**config.mk**
```make
export PLATFORM = asap7
export DESIGN_NAME = ysyx_24100027_ifu_flat
export DESIGN_NICKNAME = d
export VERILOG_FILES = /design/src/rtl/ysyx_24100027_ifu_if.sv /design/src/rtl/ysyx_24100027_ifu.sv /design/src/flat_wrapper.sv
export SDC_FILE = /design/constraint.sdc
export NUM_CORES = 1
export LEC_CHECK = 0
export ABC_AREA = 1
export BUFFER_PORTS_ARGS = -buffer_cell BUFx4_ASAP7_75t_R
export CAP_MARGIN = 10
export CORE_MARGIN = 1.2
export CORE_UTILIZATION = 30
export CORNER = BC
export DETAILED_ROUTE_END_ITERATION = 12
export GPL_TIMING_DRIVEN = 0
export PLACE_DENSITY_LB_ADDON = 0.25
export SLEW_MARGIN = 20
export SYNTH_ARGS = -nofsm -noshare
export SYNTH_HDL_FRONTEND = slang
export SYNTH_SLANG_ARGS = --single-unit
```
**constraint.sdc**
```tcl
# times in ps, capacitances in fF
create_clock -name clk -period 250 [get_ports clk]
set_input_delay 12.5 -clock clk [delete_from_list [all_inputs] [get_ports clk]]
set_output_delay 12.5 -clock clk [all_outputs]
set_load 1 [all_outputs]
```
**src/rtl/ysyx_24100027_ifu_if.sv**
```systemverilog
// ysyx_24100027_ifu_if: fetch, decode and commit signals between the IFU and its neighbours
interface ysyx_24100027_ifu_if;
  logic        imem_req_valid;
  logic        imem_req_ready;
  logic [31:0] imem_addr;
  logic        imem_rsp_valid;
  logic        imem_rsp_ready;
  logic [31:0] imem_rsp_data;
  logic        inst_valid;
  logic        inst_ready;
  logic [31:0] inst;
  logic [31:0] inst_pc;
  logic        commit_valid;
  logic        PCActr;
  logic        PCBctr;
  logic [31:0] imm;
  logic [31:0] rs1;
  logic        misalign;
  logic [31:0] inst_count;
  modport master (
    output imem_req_valid, imem_addr, imem_rsp_ready, inst_valid, inst, inst_pc, misalign, inst_count,
    input  imem_req_ready, imem_rsp_valid, imem_rsp_data, inst_ready, commit_valid, PCActr, PCBctr, imm, rs1
  );
  modport slave (
    input  imem_req_valid, imem_addr, imem_rsp_ready, inst_valid, inst, inst_pc, misalign, inst_count,
    output imem_req_ready, imem_rsp_valid, imem_rsp_data, inst_ready, commit_valid, PCActr, PCBctr, imm, rs1
  );
endinterface

```
**src/rtl/ysyx_24100027_ifu.sv**
```systemverilog
// ysyx_24100027_ifu: multi-cycle fetch unit holding the PC, with commit counter and sticky misalignment fault
module ysyx_24100027_ifu #(
  parameter logic [31:0] RESET_PC = 32'h8000_0000
) (
  input  logic                clk,
  input  logic                rst_n,
  ysyx_24100027_ifu_if.master bus
);
  typedef enum logic [2:0] {BOOT, REQ, WAIT, ISSUE, EXEC, ERR} state_e;
  state_e      state_q;
  logic [31:0] pc_q, inst_q, cnt_q, pc_d, sum;
  logic        mis_q;
  // jalr-style targets (register base) drop bit 0 before the alignment check
  always_comb begin
    sum  = (bus.PCBctr ? bus.rs1 : pc_q) + (bus.PCActr ? bus.imm : 32'd4);
    pc_d = {sum[31:1], sum[0] & ~bus.PCBctr};
  end
  always_ff @(posedge clk or negedge rst_n) begin
    if (!rst_n) begin
      state_q <= BOOT;
      pc_q    <= RESET_PC;
      inst_q  <= '0;
      cnt_q   <= '0;
      mis_q   <= 1'b0;
    end else begin
      case (state_q)
        BOOT:    state_q <= REQ;
        REQ:     if (bus.imem_req_ready) state_q <= WAIT;
        WAIT:    if (bus.imem_rsp_valid) begin
          inst_q  <= bus.imem_rsp_data;
          state_q <= ISSUE;
        end
        ISSUE:   if (bus.inst_ready) state_q <= EXEC;
        EXEC:    if (bus.commit_valid) begin
          pc_q <= pc_d;
          if (pc_d[1:0] == 2'b00) begin
            cnt_q   <= cnt_q + 32'd1;
            state_q <= REQ;
          end else begin
            mis_q   <= 1'b1;
            state_q <= ERR;
          end
        end
        default: state_q <= state_q;
      endcase
    end
  end
  assign bus.imem_req_valid = state_q == REQ;
  assign bus.imem_rsp_ready = state_q == WAIT;
  assign bus.inst_valid     = state_q == ISSUE;
  assign bus.imem_addr      = pc_q;
  assign bus.inst_pc        = pc_q;
  assign bus.inst           = inst_q;
  assign bus.misalign       = mis_q;
  assign bus.inst_count     = cnt_q;
endmodule

```
**src/flat_wrapper.sv**
```systemverilog
// flat-port wrapper written by rule: the top's interface ports become plain ports
module ysyx_24100027_ifu_flat 
#(
  parameter logic [31:0] RESET_PC = 32'h8000_0000
)
  (clk, rst_n, bus_imem_req_valid, bus_imem_addr, bus_imem_rsp_ready, bus_inst_valid, bus_inst, bus_inst_pc, bus_misalign, bus_inst_count, bus_imem_req_ready, bus_imem_rsp_valid, bus_imem_rsp_data, bus_inst_ready, bus_commit_valid, bus_PCActr, bus_PCBctr, bus_imm, bus_rs1);
  ysyx_24100027_ifu_if bus_i ();
  input  logic clk;
  input  logic rst_n;
  output wire logic [$bits(bus_i.imem_req_valid)-1:0] bus_imem_req_valid;
  output wire logic [$bits(bus_i.imem_addr)-1:0] bus_imem_addr;
  output wire logic [$bits(bus_i.imem_rsp_ready)-1:0] bus_imem_rsp_ready;
  output wire logic [$bits(bus_i.inst_valid)-1:0] bus_inst_valid;
  output wire logic [$bits(bus_i.inst)-1:0] bus_inst;
  output wire logic [$bits(bus_i.inst_pc)-1:0] bus_inst_pc;
  output wire logic [$bits(bus_i.misalign)-1:0] bus_misalign;
  output wire logic [$bits(bus_i.inst_count)-1:0] bus_inst_count;
  input wire logic [$bits(bus_i.imem_req_ready)-1:0] bus_imem_req_ready;
  input wire logic [$bits(bus_i.imem_rsp_valid)-1:0] bus_imem_rsp_valid;
  input wire logic [$bits(bus_i.imem_rsp_data)-1:0] bus_imem_rsp_data;
  input wire logic [$bits(bus_i.inst_ready)-1:0] bus_inst_ready;
  input wire logic [$bits(bus_i.commit_valid)-1:0] bus_commit_valid;
  input wire logic [$bits(bus_i.PCActr)-1:0] bus_PCActr;
  input wire logic [$bits(bus_i.PCBctr)-1:0] bus_PCBctr;
  input wire logic [$bits(bus_i.imm)-1:0] bus_imm;
  input wire logic [$bits(bus_i.rs1)-1:0] bus_rs1;
  assign bus_imem_req_valid = bus_i.imem_req_valid;
  assign bus_imem_addr = bus_i.imem_addr;
  assign bus_imem_rsp_ready = bus_i.imem_rsp_ready;
  assign bus_inst_valid = bus_i.inst_valid;
  assign bus_inst = bus_i.inst;
  assign bus_inst_pc = bus_i.inst_pc;
  assign bus_misalign = bus_i.misalign;
  assign bus_inst_count = bus_i.inst_count;
  assign bus_i.imem_req_ready = bus_imem_req_ready;
  assign bus_i.imem_rsp_valid = bus_imem_rsp_valid;
  assign bus_i.imem_rsp_data = bus_imem_rsp_data;
  assign bus_i.inst_ready = bus_inst_ready;
  assign bus_i.commit_valid = bus_commit_valid;
  assign bus_i.PCActr = bus_PCActr;
  assign bus_i.PCBctr = bus_PCBctr;
  assign bus_i.imm = bus_imm;
  assign bus_i.rs1 = bus_rs1;
  ysyx_24100027_ifu #(.RESET_PC(RESET_PC)) u_core (.clk(clk), .rst_n(rst_n), .bus(bus_i));
endmodule
```
==> results of run 1 <==
## Yosys cell counts, types with 2 or more instances
library cell             count
NOR2x1_ASAP7_75t_R         175
AND2x2_ASAP7_75t_R          47
OR5x1_ASAP7_75t_R            2
NAND2x2_ASAP7_75t_R         34
NAND3x1_ASAP7_75t_R          9
BUFx3_ASAP7_75t_R            5
BUFx6f_ASAP7_75t_R           5
OA21x2_ASAP7_75t_R           8
BUFx2_ASAP7_75t_R           49
AO21x1_ASAP7_75t_R          66
OR3x1_ASAP7_75t_R            3
INVx1_ASAP7_75t_R          237
DFFASRHQNx1_ASAP7_75t_R    100
XOR2x1_ASAP7_75t_R           4
NOR3x1_ASAP7_75t_R           6
AND2x4_ASAP7_75t_R           2
INVx2_ASAP7_75t_R           18
NAND2x1_ASAP7_75t_R        182
AOI21x1_ASAP7_75t_R         79
OAI21x1_ASAP7_75t_R        186
NOR2x2_ASAP7_75t_R          26
BUFx12f_ASAP7_75t_R          7
AO22x1_ASAP7_75t_R           3
AND3x1_ASAP7_75t_R          55
OR4x1_ASAP7_75t_R            4
XOR2x2_ASAP7_75t_R          34
## sequential cells by signal (all words and copies together) (netlist names)
register,flops
u_core.bus.imem_addr,32
u_core.bus.inst,32
u_core.bus.inst_count,32
u_core.bus.misalign,1
u_core.state_q,3
## kinds of logic (layout without fill, tap and decap cells)
logic type | Yosys count | in the layout | share of synthesized area
other | 1 | 100 | 0.000284
XOR/XNOR | 39 | 39 | 0.0410
AND/OR/NAND/NOR | 548 | 548 | 0.344
AO/OA/AOI/OAI | 344 | 344 | 0.248
buffers and inverters | 324 | 672 | 0.119
adder cells (fa/ha/maj) | 1 | 1 | 0.00133
flip-flops | 100 | 100 | 0.246
## repair_timing
item                       4_1_cts  5_1_grt
hold endpoints to repair        52       26
pin swaps                       18       34
resized for setup               28       22
hold buffers                    47        1
setup endpoints to repair       49       51
setup buffers                   25       25
## worst max path at each step
stage                                             start                               endpoint  slack (ps)  cells after the start
finish              u_core.bus.imem_addr[0]$_DFFE_PN0P_  u_core.bus.inst_count[18]$_DFFE_PN0P_         -19                     11
global route        u_core.bus.imem_addr[0]$_DFFE_PN0P_  u_core.bus.inst_count[15]$_DFFE_PN0P_         -28                     11
CTS                 u_core.bus.imem_addr[0]$_DFFE_PN0P_  u_core.bus.inst_count[15]$_DFFE_PN0P_         -20                     11
detailed placement                           bus_PCBctr  u_core.bus.inst_count[21]$_DFFE_PN0P_         -50                     11
global placement                             bus_PCBctr  u_core.bus.inst_count[21]$_DFFE_PN0P_         -51                     11
floorplan           u_core.bus.imem_addr[0]$_DFFE_PN0P_  u_core.bus.inst_count[28]$_DFFE_PN0P_         -16                     10
## critical path: cells and delay by family (launching register included)
| kind | cells | cell delay (ps) |
|---|---|---|
| AND/OR/NAND/NOR | 6 | 96 |
| flip-flops | 1 | 51 |
| adder cells (fa/ha/maj) | 1 | 40 |
| buffers and inverters | 2 | 26 |
| XOR/XNOR | 1 | 24 |
| AO/OA/AOI/OAI | 1 | 14 |
## per-layer routing
| layer | track usage | wire length, um |
|---|---|---|
| M2 | 0.182 | 1700 |
| M3 | 0.179 | 2200 |
| M4 | 0.0268 | 331 |
| M5 | 0.0285 | 224 |
| M6 | 0 | 0 |
| M7 | 0 | 0 |
## layout make-up
class	instances	area [um^2]
Clock buffer	9	1.57
Buffer	68	6.85
Fill cell	2635	305
Inverter	256	11.7
Tap cell	166	4.84
Clock inverter	7	1.84
Multi-Input combinational cell	932	99.2
Timing Repair Buffer	332	32.5
Sequential cell	100	37.9
Tie cell	100	4.37
## power breakdown
part / internal [mW] / switching (mW)
Clock: 0.193 / 0.275
Sequential: 0.873 / 0.153
Combinational: 1.43 / 1.51
## metrics by stage
stage / util / hold WS [ps] / cells / total power, mW
floorplan: - / -13.3 / 1456 / 2.93
global placement: 0.370 / 38.3 / 1855 / 3.81
finish: 0.397 / -0.238 / 1970 / 4.44
global route: 0.397 / -0.309 / 1970 / 4.63
CTS: 0.390 / 0.0158 / 1943 / 4.37
detailed placement: 0.370 / 38.4 / 1855 / 3.82
==> flow_summary.yaml, run 1 <==
outcome:
  status: "finished, violations left"
  violations: "hold timing, setup timing"
synth:
  synth_top_cells_by_area: "DFFASRHQNx1_ASAP7_75t_R, OAI21x1_ASAP7_75t_R, NAND2x1_ASAP7_75t_R"
  number_of_distinct_library_cells_after_synthesis: 37
  netlist.area_leader.share: 0.246
  synth_largest_area_cell: "DFFASRHQNx1_ASAP7_75t_R"
  synth.avg_cell_area_um2: 0.113
  synthesis.instances: 1357
  postSynth.topFlopCell: "DFFASRHQNx1_ASAP7_75t_R"
  ys_seq_elements: 100
  yosys_warnings: 1
  synth-seq-area-share: 0.246
  post_synth_instance_area_um2: 154
  share_of_async_settable_or_async_resettable_flops_after_synthesis: 1.00
floorplanning:
  floorplan.initialDensity: 0.304
  floorplan.core_area_um2: 506
  design.portCount: 236
  floorplan.die.height_um: 25.1
  die-width_um: 25.1
  die_area_um2: 628
  placement_rows: 83
sta:
  finalWorstSetupSlack_ps: -18.7
  finalClockSkew_ps: 4.36
  final-hold-violation-count: 1
  grt_setup_unrepaired: "yes"
  finalMaxSlewViolations: 0
  post-route-period-util: 1.07
  worst_slew_pin_slew_ps: 107
  whs_ps: -0.238
  final_period_minus_worst_setup_slack_ps: 269
  worst_slew_margin_rel: 0.666
  achievable-frequency_ghz: 3.72
  final.setup.tns_ps: -281
  report.final.setup_viol: 28
worst_setup_path:
  worst-r2r-setup-slack_ps: -19
  worst-endpoint-required_ps: 282
  regToRegStartpoint: "u_core.bus.imem_addr[0]$_DFFE_PN0P_"
  rr_worst_depth: 11
  cp_cell_sequence: "NOR2x2 -> INVx2 -> AOI21x1 -> FAx1 -> BUFx3 -> NAND2x2 -> NOR2x2 -> AND3x4 -> AND2x4 -> AND3x1 -> XOR2x2"
  timing.critical_path.slowest_stage_cell: "DFFASRHQNx1_ASAP7_75t_R"
  worst_r2r_endpoint: "u_core.bus.inst_count[18]$_DFFE_PN0P_"
  critical_path.most_common_cell: "NOR2x2_ASAP7_75t_R"
  worst_setup_path_end_kind: "flop"
  critical_path_peak_fanout: 5
  critPathArrivalTime_ps: 301
  worstSetupStartpointType: "flop"
  slowest_delay_ps: 51
  crit_type: "flop to flop"
layout:
  design_area_um2: 201
  number_of_diodes: 0
  commonest_cells_after_routing_fill_and_taps_aside: "BUFx4_ASAP7_75t_R, INVx1_ASAP7_75t_R, OAI21x1_ASAP7_75t_R"
  layout_commonest_cell: "BUFx4_ASAP7_75t_R"
  fin_nets: 1904
  flow.area_growth_from_synthesis_pct: 30.4
  ratio_of_cells_with_drive_above_1_in_the_final_layout: 0.344
grt:
  globalRouteTotalUtil: 0.0857
  largest_net_degree_at_the_start_of_global_routing: 101
  global_route_overflow: 0
  grt_first_pass_wirelength_um: 6610
  grt_pass1_vias: 12100
detailed_routing:
  drtIter0Drc: 154
  num_vias: 12500
  drt.antenna.violating_nets: 0
  routed_wire_length_per_instance_um: 2.26
  wirelength_um: 4450
  avgViaCountPerCell: 6.36
  dr.pass1.iters: 4
  post-route-drc-count: 0
flow_run:
  drv.max_cap_violation_count: 0
cts:
  cts_tree: "done"
  level_count_of_the_clock_h_tree: 3
  clkLatencyLatePin_ps: 46
  cts.sink_count: 100
  worst_setup_hold_path_clk_slew_ps: 19
  number_of_buffers_between_clock_root_and_the_deepest_sink: 2
  clock_buffers_created_by_tritoncts: 9
  clk_root_buffer_cell: "BUFx8_ASAP7_75t_R"
place:
  placer_congestion_estimate: 0.582
  dpl_hpwl_um: 3650
  dpl-instance-area_um2: 187
  dp_slack_ps: -50.0
  port-buffer-count: 233
power_and_ir_drop:
  max-vdd-ir-drop_mv: 5.64
  power-per-cell-area_nw_per_um2: 22100
  total_leakage_power_nw: 119
worst_hold_path:
  timing.hold.worst.class: "primary input to asynchronous set/reset pin"
No activity file was read; power rests on OpenSTA's default activity.
==> inputs of run 2 (changes only) <==
--- a/config.mk
+++ b/config.mk
@@ -7,9 +7,10 @@
 export LEC_CHECK = 0
 export ABC_AREA = 1
-export BUFFER_PORTS_ARGS = -buffer_cell BUFx4_ASAP7_75t_R
+export BUFFER_PORTS_ARGS = -buffer_cell BUFx2_ASAP7_75t_R
 export CAP_MARGIN = 10
 export CORE_MARGIN = 1.2
 export CORE_UTILIZATION = 30
 export CORNER = BC
+export CTS_CLUSTER_SIZE = 24
 export DETAILED_ROUTE_END_ITERATION = 12
 export GPL_TIMING_DRIVEN = 0
==> constraint.sdc (replaced) <==
# times in ps, capacitances in fF
create_clock -name clk -period 250 [get_ports clk]
set_input_delay 12.5 -clock clk [delete_from_list [all_inputs] [get_ports clk]]
set_output_delay 12.5 -clock clk [all_outputs]
set_load 0.5 [all_outputs]
==> flow_summary.yaml, run 2 (synthesis gave the netlist of run 1 again) <==
layout:
  ratio_of_cells_with_drive_above_1_in_the_final_layout: 0.357
  num-fill-cells: 2671
  fin_nets: 1943
  multi_input_comb_area_um2: 99.2
  final_util: 0.389
  finalNonFillerCells: 2009
  flow.area_growth_from_synthesis_pct: 27.9
  layout_commonest_cell: "BUFx2_ASAP7_75t_R"
  layout.area.seq_um2: 37.9
  commonest_cells_after_routing_fill_and_taps_aside: "BUFx2_ASAP7_75t_R, INVx1_ASAP7_75t_R, OAI21x1_ASAP7_75t_R"
  number_of_diodes: 0
  design_area_um2: 197
place:
  dp_slack_ps: -52.2
  dpl_hpwl_um: 3660
  dpl.cell_count: 1857
  dpl-instance-area_um2: 181
  placer_congestion_estimate: 0.580
  port-buffer-count: 233
worst_setup_path:
  critPathArrivalTime_ps: 305
  crit_type: "flop to flop"
  worstSetupStartpointType: "flop"
  critical_path_peak_fanout: 6
  worst-r2r-setup-slack_ps: -21
  worst-endpoint-required_ps: 284
  worst_setup_path_end_kind: "flop"
outcome:
  violations: "setup timing"
  status: "finished, violations left"
cts:
  level_count_of_the_clock_h_tree: 3
  cts.sink_count: 100
  cts_tree: "done"
  number_of_buffers_between_clock_root_and_the_deepest_sink: 2
  clock_buffers_created_by_tritoncts: 9
  clk_root_buffer_cell: "BUFx8_ASAP7_75t_R"
  worst_setup_hold_path_clk_slew_ps: 17
  clkLatencyLatePin_ps: 47
detailed_routing:
  drt.antenna.violating_nets: 0
  post-route-drc-count: 0
  avgViaCountPerCell: 6.35
  wirelength_um: 4530
  num_vias: 12800
  routed_wire_length_per_instance_um: 2.26
  dr.pass1.iters: 4
  drtIter0Drc: 205
floorplanning:
  design.portCount: 236
  floorplan.die.height_um: 25.1
  die_area_um2: 628
  die-width_um: 25.1
  placement_rows: 83
  floorplan.initialDensity: 0.304
  floorplan.core_area_um2: 506
sta:
  final_period_minus_worst_setup_slack_ps: 271
  finalClockSkew_ps: 4.06
  worst_slew_margin_rel: 0.695
  final.setup.tns_ps: -327
  post-route-period-util: 1.08
  final-hold-violation-count: 0
  finalWorstSetupSlack_ps: -20.8
  finalMaxSlewViolations: 0
  worst_slew_pin_slew_ps: 97.7
  grt_setup_unrepaired: "yes"
  whs_ps: 8.18
  report.final.setup_viol: 29
  achievable-frequency_ghz: 3.69
power_and_ir_drop:
  total_leakage_power_nw: 115
  total_power_mw: 4.19
  max-vdd-ir-drop_mv: 5.74
  power-per-cell-area_nw_per_um2: 21300
grt:
  global_route_overflow: 0
  largest_net_degree_at_the_start_of_global_routing: 47
  globalRouteTotalUtil: 0.0872
  grt_first_pass_wirelength_um: 6710
  grt_pass1_vias: 12300
flow_run:
  drv.max_cap_violation_count: 0
worst_hold_path:
  timing.hold.worst.class: "primary input to asynchronous set/reset pin"
[run 2: changes by cell type in the layout (fill, tap and decap cells not counted), sizes merged]
cell,change
CKINVDC,-3
INV,+1
BUF,+41
[run 2: layout make-up]
type                            instances  area share
Tap cell                              166      0.0246
Timing Repair Buffer                  371       0.148
Multi-Input combinational cell        932       0.504
Clock buffer                           11      0.0101
Buffer                                 68      0.0348
Tie cell                              100      0.0222
Inverter                              256      0.0595
Clock inverter                          5     0.00474
Sequential cell                       100       0.193
[run 2: power breakdown]
group          total (mW)  leakage, nW  internal [mW]  switching, mW
clock               0.484         2.21          0.226          0.258
combinational        2.68          101           1.22           1.46
sequential           1.03         11.5          0.873          0.152
total                4.19          115           2.32           1.87
[run 2: worst max-delay path: stages, from the launching register on]
cell and delay, ps:
DFFASRHQNx1_ASAP7_75t_R 51, NOR2x2_ASAP7_75t_R 12, INVx2_ASAP7_75t_R 7, AOI21x1_ASAP7_75t_R 14, FAx1_ASAP7_75t_R 40, BUFx3_ASAP7_75t_R 19
NAND2x2_ASAP7_75t_R 8, NOR2x2_ASAP7_75t_R 15, AND3x4_ASAP7_75t_R 26, AND2x4_ASAP7_75t_R 17, AND3x1_ASAP7_75t_R 19, XOR2x2_ASAP7_75t_R 24
[run 2: what timing repair did]
action / CTS / global route
setup buffers: 31 / 34
endpoints found under the setup margin: 48 / 55
gates resized for setup: 27 / 25
hold endpoints to repair: 53 / 1
pin swaps: 18 / 51
hold buffers: 71 / 1
[run 2: final timing paths]
check / start / to / cells after the start
worst max-delay path: u_core.bus.imem_addr[0]$_DFFE_PN0P_ / u_core.bus.inst_count[18]$_DFFE_PN0P_ / 11
worst min-delay path: rst_n / u_core.bus.imem_addr[17]$_DFFE_PN0P_ / 5
worst max register to register: u_core.bus.imem_addr[0]$_DFFE_PN0P_ / u_core.bus.inst_count[18]$_DFFE_PN0P_ / 11
worst min register to register: u_core.bus.inst_count[31]$_DFFE_PN0P_ / u_core.bus.inst_count[31]$_DFFE_PN0P_ / 1
max in group asynchronous: rst_n / u_core.bus.inst[9]$_DFFE_PN0P_ / 6
min in group clk: bus_commit_valid / u_core.bus.imem_addr[1]$_DFFE_PN0P_ / 4
[run 2: layer usage]
| metal | vias to the layer above | track usage | wire length (um) |
|---|---|---|---|
| M4 | 163 | 0.0291 | 367 |
| M6 | 0 | 0 | 0 |
| M2 | 6994 | 0.184 | 1710 |
| M1 | 5044 | - | - |
| M3 | 557 | 0.178 | 2200 |
| M5 | 0 | 0.0331 | 258 |
| M7 | - | 0 | 0 |
==> inputs of run 3 (changes only) <==
Settings changed: CAP_MARGIN 10 to 25, CORE_UTILIZATION 30 to 43.
==> flow_summary.yaml, run 3 (synthesis gave the netlist of run 1 again) <==
floorplanning:
  die-width_um: 21.3
  design.portCount: 236
  floorplan.core_area_um2: 351
  die_area_um2: 455
  floorplan.initialDensity: 0.438
  floorplan.die.height_um: 21.3
  placement_rows: 69
worst_setup_path:
  worst-endpoint-required_ps: 291
  worst_setup_path_end_kind: "flop"
  rr_worst_depth: 11
  worstSetupStartpointType: "flop"
  timing.critical_path.slowest_stage_cell: "DFFASRHQNx1_ASAP7_75t_R"
  crit_type: "flop to flop"
  critPathBufInv: 2
  critical_path_peak_fanout: 6
  cp_cell_sequence: "NOR2x2 -> INVx2 -> AOI21x1 -> FAx1 -> BUFx3 -> NAND2x2 -> NOR2x2 -> AND3x4 -> AND2x4 -> AND3x1 -> XOR2x2"
  critical_path.most_common_cell: "NOR2x2_ASAP7_75t_R"
  slowest_delay_ps: 53
  worst-path-stages: 11
  critPathTopFamily: "simple AND/OR/NAND/NOR gates"
  critPathArrivalTime_ps: 322
sta:
  finalMaxSlewViolations: 0
  post-route-period-util: 1.12
  final-hold-violation-count: 0
  grt_setup_unrepaired: "yes"
  report.final.setup_viol: 40
  worst_slew_pin_slew_ps: 97.3
  achievable-frequency_ghz: 3.56
  whs_ps: 3.55
  finalWorstSetupSlack_ps: -30.8
  final_period_minus_worst_setup_slack_ps: 281
  finalClockSkew_ps: 4.65
  worst_slew_margin_rel: 0.696
layout:
  commonest_cells_after_routing_fill_and_taps_aside: "BUFx2_ASAP7_75t_R, INVx1_ASAP7_75t_R, OAI21x1_ASAP7_75t_R"
  num-fill-cells: 2036
  layout_commonest_cell: "BUFx2_ASAP7_75t_R"
  fin_nets: 1946
  number_of_diodes: 0
  flow.area_growth_from_synthesis_pct: 27.0
  ratio_of_cells_with_drive_above_1_in_the_final_layout: 0.356
  design_area_um2: 196
  finalNonFillerCells: 1984
place:
  placer_congestion_estimate: 0.582
  dpl.cell_count: 1829
  dpl-instance-area_um2: 180
  port-buffer-count: 233
  dp_slack_ps: -51.6
  dpl_hpwl_um: 3370
detailed_routing:
  wirelength_um: 4170
  m3_wirelength_um: 2140
  route.layer.m2.wl_um: 1480
  post-route-drc-count: 0
  avgViaCountPerCell: 6.54
  routed_wire_length_per_instance_um: 2.10
  m4RoutedLength_um: 366
  drtIter0Drc: 127
  drt.antenna.violating_nets: 0
  num_vias: 13000
  dr.pass1.iters: 4
grt:
  grt_first_pass_wirelength_um: 6360
  globalRouteTotalUtil: 0.110
  grt_pass1_vias: 12400
  global_route_overflow: 0
  largest_net_degree_at_the_start_of_global_routing: 47
cts:
  number_of_buffers_between_clock_root_and_the_deepest_sink: 2
  clock_buffers_created_by_tritoncts: 9
  level_count_of_the_clock_h_tree: 3
  cts_tree: "done"
  cts.sink_count: 100
  clkLatencyLatePin_ps: 54
  worst_setup_hold_path_clk_slew_ps: 27
  clk_root_buffer_cell: "BUFx4_ASAP7_75t_R"
worst_hold_path:
  timing.hold.worst.class: "primary input to flop"
  hold_path_depth: 6
power_and_ir_drop:
  max-vdd-ir-drop_mv: 5.55
  total_power_mw: 4.06
  power-per-cell-area_nw_per_um2: 20800
  total_leakage_power_nw: 113
flow_run:
  drv.max_cap_violation_count: 0
outcome:
  status: "finished, violations left"
  violations: "setup timing"
## run 3: cell types whose count changed in the layout (fill, tap and decap cells not counted), sizes merged
| cell | delta |
|---|---|
| BUF | +1 |
| CKINVDC | +3 |
| INV | -1 |
## run 3: layout make-up
class	instances	area, um^2	share of cell area
buffer	68	6.85	0.0350
inverter	256	11.7	0.0597
multi-input combinational	932	99.0	0.506
clock inverter	7	1.98	0.0101
tie	100	4.37	0.0224
sequential	100	37.9	0.194
clock buffer	9	0.919	0.00470
timing repair buffer	374	28.8	0.147
tap	138	4.02	0.0206
## run 3: metal layers
layer,vias to the layer above,part of all wire,global-route usage
M7,-,0,0
M6,0,0,0
M4,164,0.088,0.0302
M2,7083,0.36,0.233
M3,677,0.51,0.240
M5,0,0.044,0.0312
M1,5049,-,-
## run 3: final timing paths
kind,to,slack (ps),start
worst max-delay path,u_core.bus.inst_count[18]$_DFFE_PN0P_,-31,u_core.bus.imem_addr[0]$_DFFE_PN0P_
worst min-delay path,u_core.bus.imem_addr[21]$_DFFE_PN0P_,4,bus_rs1[21]
worst max register to register,u_core.bus.inst_count[18]$_DFFE_PN0P_,-31,u_core.bus.imem_addr[0]$_DFFE_PN0P_
worst min register to register,u_core.bus.inst_count[31]$_DFFE_PN0P_,41,u_core.bus.inst_count[31]$_DFFE_PN0P_
max in group asynchronous,u_core.bus.inst_count[21]$_DFFE_PN0P_,137,rst_n
min in group asynchronous,u_core.bus.imem_addr[9]$_DFFE_PN0P_,9,rst_n
## run 3: where the power goes
part | switching (mW) | total, mW | internal, mW | leakage, nW
combinational | 1.45 | 2.65 | 1.20 | 99.6
clock | 0.273 | 0.396 | 0.123 | 1.50
sequential | 0.152 | 1.02 | 0.870 | 11.5
## run 3: metrics by stage
| stage | setup TNS [ps] | util |
|---|---|---|
| after global routing | -1037 | 0.557 |
| after detailed placement | -1197 | 0.513 |
| after global placement | -1100 | 0.511 |
| after floorplan | -145 | - |
| after CTS | -639 | 0.551 |
| final | -603 | 0.557 |
## run 3: tightest hold or removal path: cells and delay by family
family,cells,cell delay [ps]
AND/OR/NAND/NOR,2,20
XOR/XNOR,1,10
buffers and inverters,1,11
AO/OA/AOI/OAI,2,17
## run 3: timing repair
action                                  4_1_cts  5_1_grt
hold buffers                                 98        0
setup buffers                                22       20
endpoints found under the hold margin        88        0
resized for setup                            27       17
endpoints found under the setup margin       51       54
pin swaps                                    29       17
